`src/rtl/branch_target_predictor.sv`:
```
// Direct-mapped BTB with saturating direction counters; same-cycle next-PC prediction, trained by EX resolution.
// Latency: lookup and mispredict/redirect are combinational (0 cycles); table updates visible the cycle after the write edge.
// Backpressure: none; every upd_valid cycle is consumed exactly once, lookups are always answered.
module branch_target_predictor #(
    parameter int ENTRIES   = 32,
    parameter int WIDTH     = 32,
    parameter int CNT_BITS  = 2,
    parameter int STAT_BITS = 32
) (
    input  logic                 clk,
    input  logic                 rst,
    input  logic                 lookup_en,
    input  logic [WIDTH-1:0]     lookup_pc,
    output logic                 pred_hit,
    output logic                 pred_taken,
    output logic [WIDTH-1:0]     pred_target,
    input  logic                 upd_valid,
    input  logic                 upd_is_jump,
    input  logic [WIDTH-1:0]     upd_pc,
    input  logic                 upd_taken,
    input  logic [WIDTH-1:0]     upd_target,
    input  logic                 upd_pred_taken,
    input  logic [WIDTH-1:0]     upd_pred_target,
    output logic                 mispredict,
    output logic [WIDTH-1:0]     redirect_pc,
    output logic [STAT_BITS-1:0] stat_lookups,
    output logic [STAT_BITS-1:0] stat_mispredicts
);

    localparam int IDX_W = $clog2(ENTRIES);
    localparam int TAG_W = WIDTH - IDX_W - 2;

    localparam logic [CNT_BITS-1:0]  CNT_MAX  = '1;
    localparam logic [CNT_BITS-1:0]  CNT_WEAK = CNT_BITS'(1) << (CNT_BITS - 1);
    localparam logic [WIDTH-1:0]     WORD_MSK = ~WIDTH'(3);
    localparam logic [STAT_BITS-1:0] STAT_MAX = '1;

    // Table storage; only the valid bits are reset, payload is don't-care until allocated.
    logic [ENTRIES-1:0]  valid_q;
    logic [TAG_W-1:0]    tag_q [ENTRIES];
    logic [WIDTH-1:0]    tgt_q [ENTRIES];
    logic [CNT_BITS-1:0] cnt_q [ENTRIES];

    logic [IDX_W-1:0] lk_idx;
    logic [TAG_W-1:0] lk_tag;
    logic [WIDTH-1:0] lk_seq;

    logic [IDX_W-1:0] up_idx;
    logic [TAG_W-1:0] up_tag;
    logic [WIDTH-1:0] up_seq;
    logic             up_hit;
    logic [CNT_BITS-1:0] up_cnt;

    logic                ent_we;
    logic [TAG_W-1:0]    nxt_tag;
    logic [WIDTH-1:0]    nxt_tgt;
    logic [CNT_BITS-1:0] nxt_cnt;

    assign lk_idx = lookup_pc[IDX_W+1:2];
    assign lk_tag = lookup_pc[WIDTH-1:IDX_W+2];
    assign lk_seq = (lookup_pc & WORD_MSK) + WIDTH'(4);

    assign up_idx = upd_pc[IDX_W+1:2];
    assign up_tag = upd_pc[WIDTH-1:IDX_W+2];
    assign up_seq = (upd_pc & WORD_MSK) + WIDTH'(4);
    assign up_hit = valid_q[up_idx] && (tag_q[up_idx] == up_tag);
    assign up_cnt = cnt_q[up_idx];

    // Lookup straight off the registered table, so a same-cycle update is not seen (read-before-write).
    always_comb begin
        pred_hit    = valid_q[lk_idx] && (tag_q[lk_idx] == lk_tag);
        pred_taken  = pred_hit && cnt_q[lk_idx][CNT_BITS-1];
        pred_target = pred_taken ? tgt_q[lk_idx] : lk_seq;
    end

    // Redirect decision depends only on what EX resolved versus what travelled down the pipe.
    always_comb begin
        mispredict  = upd_valid && ((upd_taken != upd_pred_taken) ||
                                    (upd_taken && (upd_target != upd_pred_target)));
        redirect_pc = upd_taken ? upd_target : up_seq;
    end

    // Training: compute the new contents of the indexed entry; a not-taken jump trains like a branch.
    always_comb begin
        ent_we  = 1'b0;
        nxt_tag = up_tag;
        nxt_tgt = upd_target;
        nxt_cnt = up_cnt;
        if (upd_valid) begin
            if (up_hit) begin
                ent_we = 1'b1;
                if (upd_taken) begin
                    if (upd_is_jump)
                        nxt_cnt = CNT_MAX;
                    else if (up_cnt != CNT_MAX)
                        nxt_cnt = up_cnt + CNT_BITS'(1);
                end else begin
                    nxt_tgt = tgt_q[up_idx];
                    if (up_cnt != '0)
                        nxt_cnt = up_cnt - CNT_BITS'(1);
                end
            end else if (upd_taken) begin
                ent_we  = 1'b1;
                nxt_cnt = upd_is_jump ? CNT_MAX : CNT_WEAK;
            end
        end
    end

    // Valid bits: reset clears all and wins over a coincident update, so no partial entry survives.
    always_ff @(posedge clk) begin
        if (rst)
            valid_q <= '0;
        else if (ent_we)
            valid_q[up_idx] <= 1'b1;
    end

    // Entry payload: written only on an accepted update; reset suppresses the write.
    always_ff @(posedge clk) begin
        if (!rst && ent_we) begin
            tag_q[up_idx] <= nxt_tag;
            tgt_q[up_idx] <= nxt_tgt;
            cnt_q[up_idx] <= nxt_cnt;
        end
    end

    // Performance counters saturate at all-ones rather than wrapping.
    always_ff @(posedge clk) begin
        if (rst) begin
            stat_lookups     <= '0;
            stat_mispredicts <= '0;
        end else begin
            if (lookup_en && (stat_lookups != STAT_MAX))
                stat_lookups <= stat_lookups + STAT_BITS'(1);
            if (mispredict && (stat_mispredicts != STAT_MAX))
                stat_mispredicts <= stat_mispredicts + STAT_BITS'(1);
        end
    end

endmodule

```
`config.mk`:
```
export PLATFORM = ihp-sg13g2
export DESIGN_NAME = branch_target_predictor
export DESIGN_NICKNAME = d
export VERILOG_FILES = /design/src/rtl/branch_target_predictor.sv
export SDC_FILE = /design/constraint.sdc
export NUM_CORES = 2
export LEC_CHECK = 0
export CAP_MARGIN = 10
export CORE_MARGIN = 25
export CORE_UTILIZATION = 57
export DETAILED_ROUTE_END_ITERATION = 8
export DONT_BUFFER_PORTS = 1
export PLACE_DENSITY = 0.76
export SLEW_MARGIN = 5
export SYNTH_ARGS = -nofsm -noshare
export SYNTH_HDL_FRONTEND = slang
export SYNTH_SLANG_ARGS = --single-unit
```
`constraint.sdc`:
```
create_clock -name clk -period 3.65 [get_ports clk]
set_clock_uncertainty 0.1 [all_clocks]
set_input_delay 0.1825 -clock clk [delete_from_list [all_inputs] [get_ports clk]]
set_output_delay 0.1825 -clock clk [all_outputs]
set_load 0.05 [all_outputs]
```
==> results.toml <==
[floorplan]
fp.dieArea_um2 = 388000
nWellTaps = 0
die_height_um = 623
core_region_area_um2 = 327000
initial_core_util_pct = 57.2
placementRows = 151
die_w_um = 623
ios = 266

[detailed_routing]
drt_iter0_markers = 6160
viasPerCell = 6.92
final_antenna_net_count = 0
post_drt_wl_per_cell_um = 47.2
vias = 70682
drt_pass1_iterations = 5
drt-total-wl_um = 482000
remaining_drc_errors = 0

[outcome]
violations = "fanout limit"
status = "complete, but fails checks"

[grt]
global_route.overflow_total = 0
total_routing_resource_utilization_after_global_routing_pct = 15.0
grt_pass1_vias = 69846
grt_max_degree = 415
wire_length_of_the_first_global_routing_pass_um = 647000
grt_antenna_before_repair = 40

[logic_synthesis]
yosysTopAreaCell = "dfrbpq_1"
synthTopCellsByCount = "mux2_1, dfrbpq_1, mux4_1, buf_1, nand3_1"
synthCells = 7375
synth_cell_types = 34
cell_area_after_synthesis_um2 = 187000
dominantRegCellSynth = "dfrbpq_1"
synthesis.yosys.warnings = 1
top_cell_type_s_share_of_synthesized_area_pct = 52.0
ys_seq_elements = 1984
mean_cell_area_of_the_mapped_netlist_um2 = 25.3
synth.top_cells.by_area = "dfrbpq_1, mux2_1, mux4_1"
sequential_share_of_the_synthesized_area_pct = 52.0
synth_most_common_cell = "mux2_1"

[sta]
finalHoldViolCount = 0
clock.fmax_mhz = 295
grt_setup_unrepaired = "true"
max_fanout_violation_count = 2
final_period_minus_worst_setup_slack_ns = 3.39
actual_transition_at_the_worst_max_transition_pin_ns = 0.868
timing.slew.headroom_pct = 65.4
drv_slew = 0
fin_worst_hold_slack_ns = 0.0805
setup_violations = 0
setup_slack_ns = 0.262
finalCritPeriodShare_pct = 92.8

[layout]
layout.cells.non_filler = 10210
layout.cell_area.non_filler_um2 = 223000
finish.net_count = 10249
area.growth.synth_to_final_pct = 19.2
layout_cell_share_with_drive_strength_beyond_1_pct = 8.16

[clocking]
clk_pin_slew_worst_paths_ns = 0.03
clockBufferDepth = 4
cts.sinks = 1984
cts_tree = "done"
clock_latency_ns = 0.46
clock_h_tree_levels = 6
cts.root.buffer_cell = "buf_16"
total_clock_buffers_created_by_cts = 330

[power]
leakagePower_nw = 8210
power-per-cell-area_nw_per_um2 = 257
power.ir.vdd_worst_uv = 5130
totalPowerFinal_mw = 57.2

[setup_path]
crit-reg2reg-capture = "tag_q[30][20]"
kind_of_critical_path = "reg2out"
crit_path_max_fanout = 8
crit-reg2reg-launch = "tag_q[12][14]"
setup.worst_path.end_class = "output pin"
worstPathRequired_ns = 3.37
crit_path_start_kind = "flop"
timing.reg2reg.setup_slack_ns = 0.57
r2r.worst_path.cells = 15
critical_path_arrival_ns = 3.11

[placement]
dpl.hpwl_um = 330000
dp_cells = 9348
io_buffers = 0
gpl.final_weighted_congestion = 0.567
post-place-ws_ns = -0.844
post_dp_area_um2 = 202000

[run]
timing.max_cap.violations = 0

[min_path]
hold_start = "upd_taken"
hold_endpoint = "cnt_q[17][1]"
worstHoldPathType = "in2reg"
whs_path_depth = 4
sequential cells by signal, summed over array words and instances, names as in the netlist:
register          flops
tgt_q              1024
tag_q               800
cnt_q                64
stat_lookups         32
stat_mispredicts     32
valid_q              32
timing repair:
action / in CTS / in global routing
setup buffers: 2 / 55
resized for setup: 48 / 73
hold buffers: 67 / 0
setup endpoints to repair: 34 / 939
pin swaps: 7 / 32
hold endpoints to repair: 1864 / 0
worst max-delay path by stage:
stage,from,end,slack (ns),cells past startpoint
final,tag_q[28][10],pred_target[6],0.26,15
after global routing,upd_pc[2],redirect_pc[27],-0.51,15
after CTS,lookup_pc[4],pred_target[30],0.001,11
after detailed placement,lookup_pc[2],pred_target[15],-0.84,19
after global placement,lookup_pc[2],pred_target[9],-0.79,19
after floorplan,upd_pc[5],redirect_pc[31],0.91,17
kinds of logic after synthesis:
group | share of synthesized area, %
other cells | 0.00388
simple gates | 5.39
flops | 52.0
compound gates | 0.853
buf+inv | 5.32
mux | 34.9
xor+xnor | 1.50
final cells by class:
cell class,count,area [um2]
tie cells,1984,14400
repair buffers,1324,15100
multi-input cells,4423,80000
clock buffers,338,15300
inverters,67,365
fillers,13493,104000
clock inverters,2,10.9
flip-flops and latches,1984,97200
diodes,88,479
metal layers:
metal	share of wire, %	routed length, um	global-route usage [%]
Metal4	7.0	33700	1.61
Metal2	48	233000	35.0
Metal5	0.57	2750	0.0545
Metal3	44	213000	24.2
stage by stage:
stage	utilization [%]	TNS [ns]
global route	68.2	-39.84
finish	68.3	0
floorplan	-	0
global placement	62.0	-79.54
detailed placement	62.0	-51.12
CTS	67.1	0
where the power goes:
group	internal, mW	switching (mW)
clock network	13.5	6.96
registers	31.7	0.757
logic	2.41	1.88
total	47.6	9.60
worst max-delay path, stage by stage, from the launching register on:
cell and delay [ns]:
dfrbpq_1 0.20, mux4_1 0.21, mux2_1 0.17, a22oi_1 0.11, nand4_1 0.38, xor2_1 0.19, buf_1 0.11, nor4_2 0.13
nand4_1 0.24, nor4_2 0.21, buf_2 0.18, buf_8 0.11, buf_16 0.08, a21o_1 0.08, nand3_1 0.13, buf_8 0.12
placed cells by master (no fill, tap or decap), drive strengths merged:
cell | Yosys | routed
a21oi | 19 | 19
xor2 | 66 | 66
antennanp | 0 | 88
and4 | 23 | 23
xnor2 | 127 | 127
nand3b | 8 | 8
inv | 67 | 69
nor2b | 33 | 33
a221oi | 7 | 7
nand4 | 164 | 164
a21o | 5 | 5
mux4 | 574 | 574
or2 | 8 | 8
and3 | 9 | 9
o21ai | 92 | 92
nor3 | 35 | 35
nand2 | 159 | 159
and2 | 33 | 33
mux2 | 2395 | 2395
or3 | 6 | 6
nor4 | 57 | 57
a22oi | 39 | 39
tiehi | 1 | 1984
or4 | 3 | 3
nand2b | 19 | 19
nand3 | 383 | 383
nor2 | 159 | 159
buf | 900 | 1595
dlygate4sd3 | 0 | 67
dfrbpq | 1984 | 1984
(Power assumes the default switching activity.)
